<file path="config.mk">
export PLATFORM = asap7
export DESIGN_NAME = arf124b256e1r1w0cbbehcaa4acw_port_ctl
export DESIGN_NICKNAME = d
export VERILOG_FILES = /design/src/rtl/arf124b256e1r1w0cbbehcaa4acw_pkg.sv /design/src/rtl/arf124b256e1r1w0cbbehcaa4acw_clk_and.sv /design/src/rtl/arf124b256e1r1w0cbbehcaa4acw_port_ctl.sv
export SDC_FILE = /design/constraint.sdc
export NUM_CORES = 1
export LEC_CHECK = 0
export BUFFER_PORTS_ARGS = -buffer_cell BUFx2_ASAP7_75t_R
export CAP_MARGIN = 15
export CORE_MARGIN = 1
export CORE_UTILIZATION = 33
export CORNER = BC
export DETAILED_ROUTE_END_ITERATION = 8
export MAX_ROUTING_LAYER = M5
export PLACE_DENSITY = 0.61
export SETUP_SLACK_MARGIN = 2.0
export SYNTH_ARGS = -nofsm -noshare
export SYNTH_HDL_FRONTEND = slang
export SYNTH_HIERARCHICAL = 1
export SYNTH_MINIMUM_KEEP_SIZE = 0
export SYNTH_SLANG_ARGS = --single-unit
export TNS_END_PERCENT = 50
</file>
<file path="constraint.sdc">
# times in ps, capacitances in fF
create_clock -name clk -period 181 [get_ports clk]
set_input_delay 27.15 -clock clk [delete_from_list [all_inputs] [get_ports clk]]
set_output_delay 27.15 -clock clk [all_outputs]
set_load 10 [all_outputs]
</file>
<file path="src/rtl/arf124b256e1r1w0cbbehcaa4acw_pkg.sv">
// arf124b256e1r1w0cbbehcaa4acw_pkg: shared geometry and types for the 256x124 1R1W register-file port controller.
package arf124b256e1r1w0cbbehcaa4acw_pkg;
  localparam int ARF_DW = 124;
  localparam int ARF_AW = 8;
  localparam int ARF_DEPTH = 256;
  typedef enum logic {INIT, RUN} state_t;
  typedef logic [ARF_AW-1:0] adr_t;
  typedef logic [ARF_DW-1:0] dat_t;
endpackage

</file>
<file path="src/rtl/arf124b256e1r1w0cbbehcaa4acw_clk_and.sv">
// arf124b256e1r1w0cbbehcaa4acw_clk_and: map-layer clock-gate cell; enable is latched while clk is low.
module arf124b256e1r1w0cbbehcaa4acw_clk_and (
  input  logic clk,
  input  logic en,
  output logic gclk
);
  logic en_l;
  always_latch if (!clk) en_l = en;
  assign gclk = clk & en_l;
endmodule

</file>
<file path="src/rtl/arf124b256e1r1w0cbbehcaa4acw_port_ctl.sv">
// arf124b256e1r1w0cbbehcaa4acw_port_ctl: write staging, clear sweep and read issue for the 256x124 1R1W array.
// Define ARF124B256E1R1W0CBBEHCAA4ACW_RAW_BYPASS_EN to forward in-flight write data to colliding reads.
module arf124b256e1r1w0cbbehcaa4acw_port_ctl
  import arf124b256e1r1w0cbbehcaa4acw_pkg::*;
#(
  parameter int DW = ARF_DW,
  parameter int AW = ARF_AW,
  parameter logic [DW-1:0] INIT_VAL = '0
) (
  input  logic          clk,
  input  logic          rstb,
  input  logic          wr_vld,
  output logic          wr_rdy,
  input  logic [AW-1:0] wr_adr,
  input  logic [DW-1:0] wr_dat,
  input  logic          rd_en,
  input  logic [AW-1:0] rd_adr,
  output logic          rd_vld,
  output logic [DW-1:0] rd_dat,
  input  logic          init_req,
  output logic          init_done,
  output logic          arr_wen,
  output logic [AW-1:0] arr_wadr,
  output logic [DW-1:0] arr_wdat,
  output logic          arr_wclk,
  output logic          arr_ren,
  output logic [AW-1:0] arr_radr,
  input  logic [DW-1:0] arr_rdat
);
  state_t state, state_nx;
  logic [AW-1:0] cnt, cnt_nx, wadr_nx;
  logic [DW-1:0] wdat_nx;
  logic last, last_nx, wen_nx, run, wr_acc;
  assign run = state == RUN;
  assign wr_rdy = run;
  assign init_done = run;
  assign wr_acc = wr_vld & run;
  assign arr_ren = rd_en & run;
  assign arr_radr = run ? rd_adr : '0;
  // last marks the cycle after entry 255 was issued; the FSM leaves INIT only then
  always_comb begin
    state_nx = run ? (init_req ? INIT : RUN) : (last ? RUN : INIT);
    cnt_nx = run ? (init_req ? '0 : cnt) : (last ? cnt : cnt + 1'b1);
    last_nx = !run && !last && cnt == '1;
    wen_nx = run ? wr_acc : !last;
    wadr_nx = run ? (wr_acc ? wr_adr : arr_wadr) : cnt;
    wdat_nx = run ? (wr_acc ? wr_dat : arr_wdat) : INIT_VAL;
  end
  always_ff @(posedge clk or negedge rstb) begin
    if (!rstb) begin
      state <= INIT;
      cnt <= '0;
      last <= 1'b0;
      arr_wen <= 1'b0;
      arr_wadr <= '0;
      arr_wdat <= '0;
      rd_vld <= 1'b0;
    end else begin
      state <= state_nx;
      cnt <= cnt_nx;
      last <= last_nx;
      arr_wen <= wen_nx;
      arr_wadr <= wadr_nx;
      arr_wdat <= wdat_nx;
      rd_vld <= arr_ren;
    end
  end
`ifdef ARF124B256E1R1W0CBBEHCAA4ACW_RAW_BYPASS_EN
  logic byp;
  logic [DW-1:0] byp_dat;
  always_ff @(posedge clk or negedge rstb) begin
    if (!rstb) begin
      byp <= 1'b0;
      byp_dat <= '0;
    end else begin
      byp <= arr_ren & arr_wen & (rd_adr == arr_wadr);
      if (arr_ren & arr_wen & (rd_adr == arr_wadr)) byp_dat <= arr_wdat;
    end
  end
  assign rd_dat = !rd_vld ? '0 : byp ? byp_dat : arr_rdat;
`else
  assign rd_dat = rd_vld ? arr_rdat : '0;
`endif
  arf124b256e1r1w0cbbehcaa4acw_clk_and u_cg (
    .clk (clk),
    .en  (arr_wen),
    .gclk(arr_wclk)
  );
endmodule

</file>
* Word-level counts from Yosys, hierarchy flattened
Index checks and enable logic that the tools add are counted.
** Storage, ports and cells
- Flip-flop bits (word level) :: 144
- Latch bits :: 1
- Memory bits (writable) :: 0
- Bits in read-only memories :: 0
- Bits of input ports :: 269
- Output and inout port bits :: 270
- Logic and storage cells :: 35
- Memories kept :: 0
** Cells by class
- $add $sub $neg :: 1
- $mul :: 0
- Divide/modulo/power cells :: 0
- Magnitude comparators :: 0
- Eq/ne operators :: 4
- Shift operators :: 0
- Mux-type cells :: 14
- Bitwise operators :: 3
- Reduce and logical (&&, ||, !) cells :: 5
** Operators with widths (number)
- $mux W124 :: 3
- $mux W8 :: 6
- $add A8 B1 Y8 const B :: 1
- $eq A8 B8 Y1 const B :: 1
- $mux W1 :: 5
- $ne A2 B2 Y1 const B :: 2
- $and A1 B1 Y1 :: 3
- $logic_and A1 B1 Y1 :: 2
- $logic_not A1 Y1 :: 2
- $ne A2 B1 Y1 const B :: 1
- $reduce_and A2 Y1 :: 1

* Logic depth before layout (Yosys ltp)
Gate-level depths: netlist (run 1).
- Word-level depth :: 3
- Mapped depth :: 6
- Depth with buffers taken out :: 4

* Modules after synthesis
Netlist (run 1), hierarchy kept.
** By module, submodules not included
- arf124b256e1r1w0cbbehcaa4acw_port_ctl :: times used 1, cells an instance 782, area each 107.892 um^2, sequential area each 54.588 um^2
- arf124b256e1r1w0cbbehcaa4acw_clk_and :: times used 1, cells an instance 2, area each 0.364 um^2, sequential area each 0.000 um^2

==> impl_results.md, run 1 <==
- Largest family of logic cells by synthesized area: simple AND/OR/NAND/NOR gates
- Vias per std cell: 6.38
- Asr flop ratio synth: 99.3%
- GRT Total Usage: 19.5%
- Post-synth top area share: 50.4%
- Area delta synth->final: 125%
- Post-synthesis cell type count: 23
- Simple-gate portion of the synthesized area: 23.2%
- Hold Path Class: in -> reg
- Unrepaired setup endpoints after global routing: yes
- Number of global-route vias before repair: 11600
- Slew HR: 70.3%
- Leakage power: 0.187 uW
- Nets@finish: 2226
- Post-DP HPWL: 3.32 mm
- Residual DRC: 0
- Starting Density: 33.7%
- I/O pin cnt: 539
- Count leader, synth: DFFASRHQNx1
- Synth warn: 33
- Fin cells: 2102
- Largest net degree at the start of global routing: 64
- Area leader, netlist: DFFASRHQNx1
- NetSw: 1570 uW
- Maximum VDD drop: 8.42 mV
- Compound-cell area share of the yosys netlist: 16.0%
- Row Count: 66
- Port Buffer Count: 538
- Die W: 20.1 um
- Area of the die: 404 um^2
- Dpl ws: -3.71 ps
- Synth cell count leaders: DFFASRHQNx1 (144), INVx1 (141), NAND2x1 (135), AND2x2 (134), OA211x2 (133)
- Total power draw: 4130 uW
- Cell area after synthesis: 108 um^2
- Final WL: 5.79 mm
- CP arrival: 235 ps
- Setup-failing EPs final: 257
- Global-route wire length before repair: 7.27 mm
- Sequential group share of total power: 23.4%
- Share of cells above drive strength 1: 70.1%
- Max FO, Critical Path: 1
- Final Max Slew Viols: 0
- Hold Fails Final Rpt: 0
- # diodes: 0
- Setup TNS: -8964 ps
- Synth area leaders: DFFASRHQNx1 (50%), OA211x2 (14%), NAND2x1 (11%)
- CP startpoint kind: latch
- Worst path required time: 154 ps
- Outcome: complete, but fails checks
- CTS tree: done
- Cells after Synth: 784
- Fraction of the mapped netlist area in adder cells: 0%
- Max_cap viols: 0
- Crit Reg-Reg Startpoint: init_done
- Xor/xnor share of the synthesized area: 0.148%
- Switching fraction of total power: 37.9%
- Placed insts: 1564
- Logic pwr share: 44.3%
- Cell count of the worst reg-to-reg path: 5
- Ys flop type: DFFASRHQNx1
- Reg clk slew, reported paths: 13 ps
- Crit. Startpoint: u_cg/en_l
- RD Place Congestion: 0.726
- R2R Setup Slk: 2 ps
- FILL cells: 1111
- Failing checks: negative setup slack
- Iter 0 DRT Violations: 249
- Final worst slack: -81.4 ps
- Die Height: 20.1 um
- R2r endpoint: arr_wdat[73]
- Core area: 321 um^2
- Post-route cell area: 244 um^2
- Clock skew: 4.00 ps
- Clock Power Share: 32.3%
- Avg WL per Cell: 2.75 um
- Critical Path Sink: arr_wclk
- Flops & latches, synth: 145
- DP Area: 157 um^2
- Via count: 13400
- Total gr overflow: 0
- Final ANT Viol Nets: 0
- Crit. End Element: output pin
- Crit Path Category: latch -> out
- Int Power: 2570 uW
- Worst-margin pin slew: 95.2 ps
- Router iterations before antenna repair: 4
- Synthesized area per cell: 0.138 um^2
- Skew-Pair Late Insertion Delay: 79 ps
- Pwr Density: 16900 nW/um^2
[layout make-up]
class,instances,area (um^2),area share [%]
tie,144,6.30,2.58
clock inverter,10,0.875,0.358
sequential,145,54.8,22.5
clock buffer,26,4.77,1.95
timing repair buffer,1067,117,47.9
tap,132,3.85,1.58
inverter,142,6.34,2.60
multi-input combinational,436,50.2,20.6
[power by group through the flow]
stage / Combinational [uW] / Clock [uW] / Sequential (uW)
floorplan: 809 / 44.5 / 981
global placement: 1160 / 52.6 / 982
detailed placement: 1170 / 52.6 / 981
CTS: 1570 / 1340 / 966
global route: 1870 / 1380 / 974
finish: 1830 / 1340 / 969
[placed cells by master (no fill, tap or decap), drive strengths merged, types with 3 or more instances in the layout]
| cell | synthesis | layout |
|---|---|---|
| BUF | 60 | 1093 |
| INV | 142 | 152 |
| DFFASRHQN | 144 | 144 |
| TIEHI | 1 | 144 |
| NAND2 | 135 | 135 |
| AND2 | 135 | 135 |
| OA211 | 133 | 133 |
| AOI21 | 9 | 9 |
| AND3 | 7 | 7 |
| OR3 | 5 | 5 |
| AO21 | 5 | 5 |
| OAI21 | 3 | 3 |
[state kept, by name, indices dropped and copies added, names as in the netlist]
name,count
cnt,8
init_done,1
u_cg/en_l,1
last,1
arr_wadr,8
rd_vld,1
arr_wdat,124
arr_wen,1
[worst max-delay path, cell delays in order (launching register included)]
cell    delay [ps]
DLLx1           33
AND2x4          14
BUFx6f          15
[metrics by stage]
step                hold WS [ps]  utilization [%]
floorplan                   10.2                -
global placement            34.0             48.8
detailed placement          35.8             48.8
CTS                        -26.2             68.6
global route              -0.877             75.9
finish                      2.29             75.9
[worst min path at each step]
stage,start,slack [ps],cells after the start,end
2_1_floorplan,rstb,10,0,arr_wadr[0]
3_3_place_gp,rstb,34,1,cnt[2]
3_5_place_dp,rstb,36,1,last
4_1_cts,wr_adr[3],-26,4,arr_wadr[3]
5_1_grt,wr_dat[41],-0.9,5,arr_wdat[41]
6_report,wr_dat[1],2,5,arr_wdat[1]
[layer usage]
metal,wire length [um],global-route usage (%),vias up,part of all wire (%)
M4,667,7.47,365,12
M3,2960,31.0,1220,51
M1,-,-,4659,-
M6,0,-,0,0
M2,1610,25.7,7166,28
M5,548,9.51,0,9.5
M7,0,-,-,0
[timing repair]
item | 4_1_cts | 5_1_grt
gates cloned | 17 | 2
setup buffers | 22 | 17
resized for setup | 677 | 451
setup endpoints to repair | 271 | 337
hold buffers | 329 | 128
pin swaps | 4 | 13
hold endpoints to repair | 287 | 89
[kinds of logic (layout without fill, tap and decap cells)]
kind of cell / Yosys count / count (layout)
buffers and inverters: 202 / 1245
flip-flops: 144 / 144
AO/OA/AOI/OAI: 150 / 150
other: 1 / 144
AND/OR/NAND/NOR: 285 / 285
XOR/XNOR: 1 / 1
latches: 1 / 1
Note: power is estimated with default switching activity, not from simulation.
==> run 2, diff against run 1 <==
- RECOVER_POWER: default -> 50
- SYNTH_HIERARCHICAL: 1 -> default
- SYNTH_MINIMUM_KEEP_SIZE: 0 -> default
==> run 2 against run 1 <==
Design area rose by 0.45%. Critical path depth unchanged. Critical endpoint unchanged. Sequential share of layout area down 0.10 points. Clock skew fell by 0.17 ps. Combinational power is 75% lower. First-iteration DRC count decreased by 10%. Clock power is 3% lower. Largest cell class unchanged. Non-clock buffer count fell by 13. Routed wire length is 8.6% lower. The flow still finishes with violations (negative setup slack). Core utilization rose by 0.12 points.
==> impl_results.md, run 2 <==
- Via count: 13200
- Synth cell count leaders: DFFASRHQNx1 (144), INVx1 (142), NAND2x1 (136), AND2x2 (135), OA211x2 (133)
- Synth area leaders: DFFASRHQNx1 (50%), OA211x2 (14%), NAND2x1 (11%)
- M4 routed WL: 664 um
- Router iterations before antenna repair: 4
- Synth warn: 1
- Hold Path Origin: wr_dat[35]
- Unrepaired setup endpoints after global routing: yes
- Max_cap viols: 0
- Largest net degree at the start of global routing: 95
- Starting Density: 33.6%
- Flops & latches, synth: 145
- Wl on M2: 1.59 mm
- Sequential Area: 54.8 um^2
- Post-layout util: 76.0%
- Global-route wire length before repair: 6.43 mm
- CP arrival: 235 ps
- WL M3: 2.66 mm
- Synthesized area per cell: 0.138 um^2
- Area delta synth->final: 126%
- Row Count: 66
- Area of the die: 405 um^2
- Iter 0 DRT Violations: 223
- Final Max Slew Viols: 0
- Max FO, Critical Path: 1
- Final WL: 5.29 mm
- Post-DP HPWL: 2.88 mm
- Cell area after synthesis: 108 um^2
- Die W: 20.1 um
- Port Buffer Count: 538
- Final worst slack: -81.0 ps
- Area leader, netlist: DFFASRHQNx1
- Share of cells above drive strength 1: 70.0%
- Commonest non-fill, non-tap cell in the layout: BUFx2
- Avg WL per Cell: 2.53 um
- Crit Path Category: latch -> out
- Residual DRC: 0
- Crit. Startpoint: u_cg.en_l
- Nets@finish: 2214
- Worst-margin pin slew: 91.8 ps
- Post-synthesis cell type count: 25
- Failing checks: negative setup slack
- Leakage power: 0.204 uW
- I/O pin cnt: 539
- Post-synth top area share: 50.3%
- Fin cells: 2089
- Pwr Density: 9910 nW/um^2
- RD Place Congestion: 0.666
- Die Height: 20.1 um
- Reg clk slew, reported paths: 12 ps
- Dpl ws: -1.91 ps
- CP startpoint kind: latch
- FILL cells: 1145
- Total gr overflow: 0
- Cells after Synth: 785
- Largest register FFs: 124
- Biggest regs: arr_wdat: 124 flops, arr_wadr: 8 flops, cnt: 8 flops
- Most frequent cells in the layout: BUFx2 (713), BUFx6f (155), BUFx12f (149), DFFASRHQNx1 (144), TIEHIx1 (144)
- Count leader, synth: DFFASRHQNx1
- Setup-failing EPs final: 267
- Hold Fails Final Rpt: 0
- Final ANT Viol Nets: 0
- Skew-Pair Late Insertion Delay: 80 ps
- # diodes: 0
- Core area: 322 um^2
- Crit. End Element: output pin
- Number of global-route vias before repair: 11500
- Biggest register: arr_wdat
- Clock skew: 3.83 ps
- Vias per std cell: 6.31
- Ys flop type: DFFASRHQNx1
- GRT Total Usage: 16.6%
- Outcome: complete, but fails checks
- Asr flop ratio synth: 99.3%
- Crit Reg-Reg Startpoint: init_done
- Area taken by multi-input logic gates: 50.5 um^2
- CTS tree: done
- Maximum VDD drop: 7.99 mV
- Placed insts: 1574
- Slew HR: 71.3%
- Worst path required time: 154 ps
- Hold Path Class: in -> reg
==> run 2: cell count changes after synthesis, sizes merged <==
| cell | previous run | this run |
|---|---|---|
| AND3 | 7 | 4 |
| AO21 | 5 | 3 |
| OR4 | 1 | 3 |
| INV | 142 | 143 |
| NAND2 | 135 | 136 |
| OA21 | 0 | 1 |
| OR3 | 5 | 4 |
| OR5 | 0 | 1 |
| XNOR2 | 0 | 1 |
==> run 2: cell families after synthesis <==
kind of cell | synth area share, %
flip-flops | 50.3
XOR/XNOR | 0.296
AO/OA/AOI/OAI | 15.9
AND/OR/NAND/NOR | 23.1
other | 0.0403
latches | 0.202
buffers and inverters | 10.1
==> run 2: routing by layer <==
layer	up-vias	share of wire [%]	GRT usage (%)
M7	-	0	-
M6	0	0	-
M5	0	7.1	6.45
M4	343	13	5.81
M3	1285	50	24.8
M2	6916	30	25.9
M1	4636	-	-
==> run 2: through the flow <==
step                      cell area, um^2  total power [uW]  TNS, ps  hold WS (ps)
after floorplan                       115               835        0          10.2
after global placement                158              1010    -2.19          40.7
after detailed placement              158              1010    -1.91          40.9
after CTS                             218              2370    -9416         -33.6
after global routing                  245              2500   -10593       -0.0947
final                                 245              2430    -9011          1.82
==> run 2: final cells by class <==
cell class	instances	share of cell area, %
Timing Repair Buffer	1054	48.0
Sequential cell	145	22.4
Multi-Input combinational cell	436	20.6
Inverter	143	2.60
Tie cell	144	2.57
Clock buffer	25	1.85
Tap cell	132	1.57
Clock inverter	10	0.452
==> run 2: where the power goes <==
part | internal (uW) | total, uW | leakage, uW | switching, uW
clock network | 731 | 1300 | 0.00500 | 569
logic | 245 | 457 | 0.184 | 212
registers | 674 | 674 | 0.0147 | 0
==> run 2: timing repair <==
action                                 CTS  global route
endpoints found under the hold margin  278            64
gates cloned                            16             5
setup endpoints to repair              271           359
gates resized for setup                650           501
hold buffers                           329           113
setup buffers                           14            18
pin swaps                               59            70
==> run 2: worst max-delay path, stage by stage (launching register included) <==
cell and delay [ps]:
DLLx1 31, AND2x2 15, BUFx6f 16
==> run 2: final timing paths <==
path,endpoint,slack (ps),depth (start not counted)
hold / removal,arr_wdat[35],2,5
min in group asynchronous,arr_wdat[32],9,5
max in group asynchronous,cnt[4],97,6
setup reg to reg,arr_wadr[7],-0.9,6
hold reg to reg,arr_wadr[7],42,1
setup / recovery,arr_wclk,-81,2
==> run 3, diff against run 2 <==
- MAX_ROUTING_LAYER: M5 -> default
- clock period: 181 -> 265 ps (I/O delays scaled with it)
==> run 3 against run 2 <==
The flow still finishes with violations (negative setup slack). Combinational power decreased by 39%. Core utilization is 19 points lower. Via count is 15% lower. Clock-buffer cell count down 1. Design area decreased by 24%. Non-clock buffer count decreased by 185. Setup slack better by 29 ps. Register-to-register slack better by 7 ps. Routed wire length shrank 22%. Cell count is 8.8% lower. Sequential share of layout area rose by 7.3 points. Clock power decreased by 30%. Critical path type unchanged. Critical endpoint unchanged. Largest power group unchanged.
==> impl_results.md, run 3 (synthesis gave the netlist of run 2 again) <==
- Worst-margin pin slew: 155 ps
- Area of the die: 405 um^2
- Skew-Pair Late Insertion Delay: 81 ps
- Most frequent cells in the layout: BUFx2 (810), DFFASRHQNx1 (144), TIEHIx1 (144), INVx1 (141), NAND2x1 (136)
- Die Height: 20.1 um
- GRT Total Usage: 11.9%
- Iter 0 DRT Violations: 143
- Global-route wire length before repair: 5.96 mm
- Max FO, Critical Path: 1
- CP arrival: 277 ps
- Final WL: 4.14 mm
- Slew HR: 51.5%
- Area delta synth->final: 70.7%
- Biggest register: arr_wdat
- Hold Fails Final Rpt: 0
- Hold path depth: 4
- Post-DP HPWL: 3.16 mm
- Biggest regs: arr_wdat: 124 flops, arr_wadr: 8 flops, cnt: 8 flops
- Vias per std cell: 5.91
- Crit. End Element: output pin
- Row Count: 66
- Top delay family on crit path: latches
- Reg clk slew, reported paths: 14 ps
- I/O pin cnt: 539
- Nets@finish: 2029
- Max_cap viols: 0
- RD Place Congestion: 0.611
- Total gr overflow: 0
- Hold Path Class: in -> reg
- Setup TNS: -145 ps
- Core area: 322 um^2
- Via count: 11300
- Failing checks: negative setup slack
- # diodes: 0
- Clock skew: 5.06 ps
- Worst path required time: 225 ps
- DP Area: 156 um^2
- Share of cells above drive strength 1: 66.6%
- Crit. path cell count: 2
- Post-layout util: 57.4%
- Cell count of the worst reg-to-reg path: 4
- Port Buffer Count: 538
- Final worst slack: -52.2 ps
- Pwr Density: 8880 nW/um^2
- Critical Path Slowest Stage Cell: DLLx1
- Leakage power: 0.109 uW
- WP buf/inv: 1
- Avg WL per Cell: 2.17 um
- CP startpoint kind: latch
- CTS tree: done
- Crit Path Category: latch -> out
- Largest register FFs: 124
- CP max stage delay: 31 ps
- Maximum VDD drop: 4.78 mV
- Setup repair bufs after CTS: 0
- Final ANT Viol Nets: 0
- Residual DRC: 0
- Setup-failing EPs final: 12
- Commonest non-fill, non-tap cell in the layout: BUFx2
- Crit-path cells: AND2x2 > BUFx6f
- Dpl ws: 27.5 ps
- Outcome: complete, but fails checks
- Die W: 20.1 um
- Number of global-route vias before repair: 10800
- Starting Density: 33.6%
- Router iterations before antenna repair: 3
- Final Max Slew Viols: 0
- Post-route cell area: 185 um^2
- Largest net degree at the start of global routing: 87
- Unrepaired setup endpoints after global routing: yes
-- run 3: cell count changes in the layout (fill, tap and decap cells not counted), sizes merged --
cell	delta
INV	+1
CKINVDC	+1
BUF	-186
-- run 3: layout make-up --
type | count | area (um^2)
fill | 1719 | 137
timing repair buffer | 869 | 65.1
sequential | 145 | 54.8
multi-input combinational | 436 | 42.7
inverter | 143 | 6.33
tie | 144 | 6.30
clock buffer | 24 | 4.46
tap | 132 | 3.85
clock inverter | 12 | 1.57
-- run 3: where the power goes --
part | internal (uW) | switching (uW)
clock | 502 | 402
sequential | 460 | 0
combinational | 158 | 122
total | 1120 | 524
-- run 3: per-layer routing --
metal	track usage [%]	vias to the layer above	routed length (um)
M1	-	4267	-
M2	20.6	5771	1190
M3	24.2	921	1970
M4	6.90	298	574
M5	6.83	2	402
M6	0	0	0
M7	0	-	0
-- run 3: worst reg2reg max path, stage delays in order, from the launching register on --
cell and delay [ps]:
DFFASRHQNx1 42, INVx1 43, BUFx2 77, OA211x2 77, BUFx2 15
-- run 3: path summary, 6_finish.rpt --
path,start,slack [ps],endpoint
min,wr_dat[5],2,arr_wdat[5]
max in group asynchronous,rstb,190,arr_wdat[66]
min in group asynchronous,rstb,20,arr_wadr[4]
max reg2reg,init_done,6,arr_wdat[8]
min reg2reg,cnt[7],38,arr_wadr[7]
max,u_cg.en_l,-52,arr_wclk
-- run 3: what timing repair did --
| item | 4_1_cts | 5_1_grt |
|---|---|---|
| resized for setup | 41 | 20 |
| hold buffers | 284 | 25 |
| pin swaps | 0 | 1 |
| endpoints found under the setup margin | 91 | 92 |
| hold endpoints to repair | 171 | 25 |
| gates cloned | 0 | 1 |
-- run 3: metrics by stage --
stage / hold slack, ps / total power, uW / std cells
after global placement: 43.0 / 686 / 1560
after floorplan: 22.8 / 571 / 928
final: 2.29 / 1640 / 1905
after CTS: 0.0280 / 1640 / 1879
after detailed placement: 42.7 / 687 / 1560
after global routing: -0.480 / 1690 / 1905
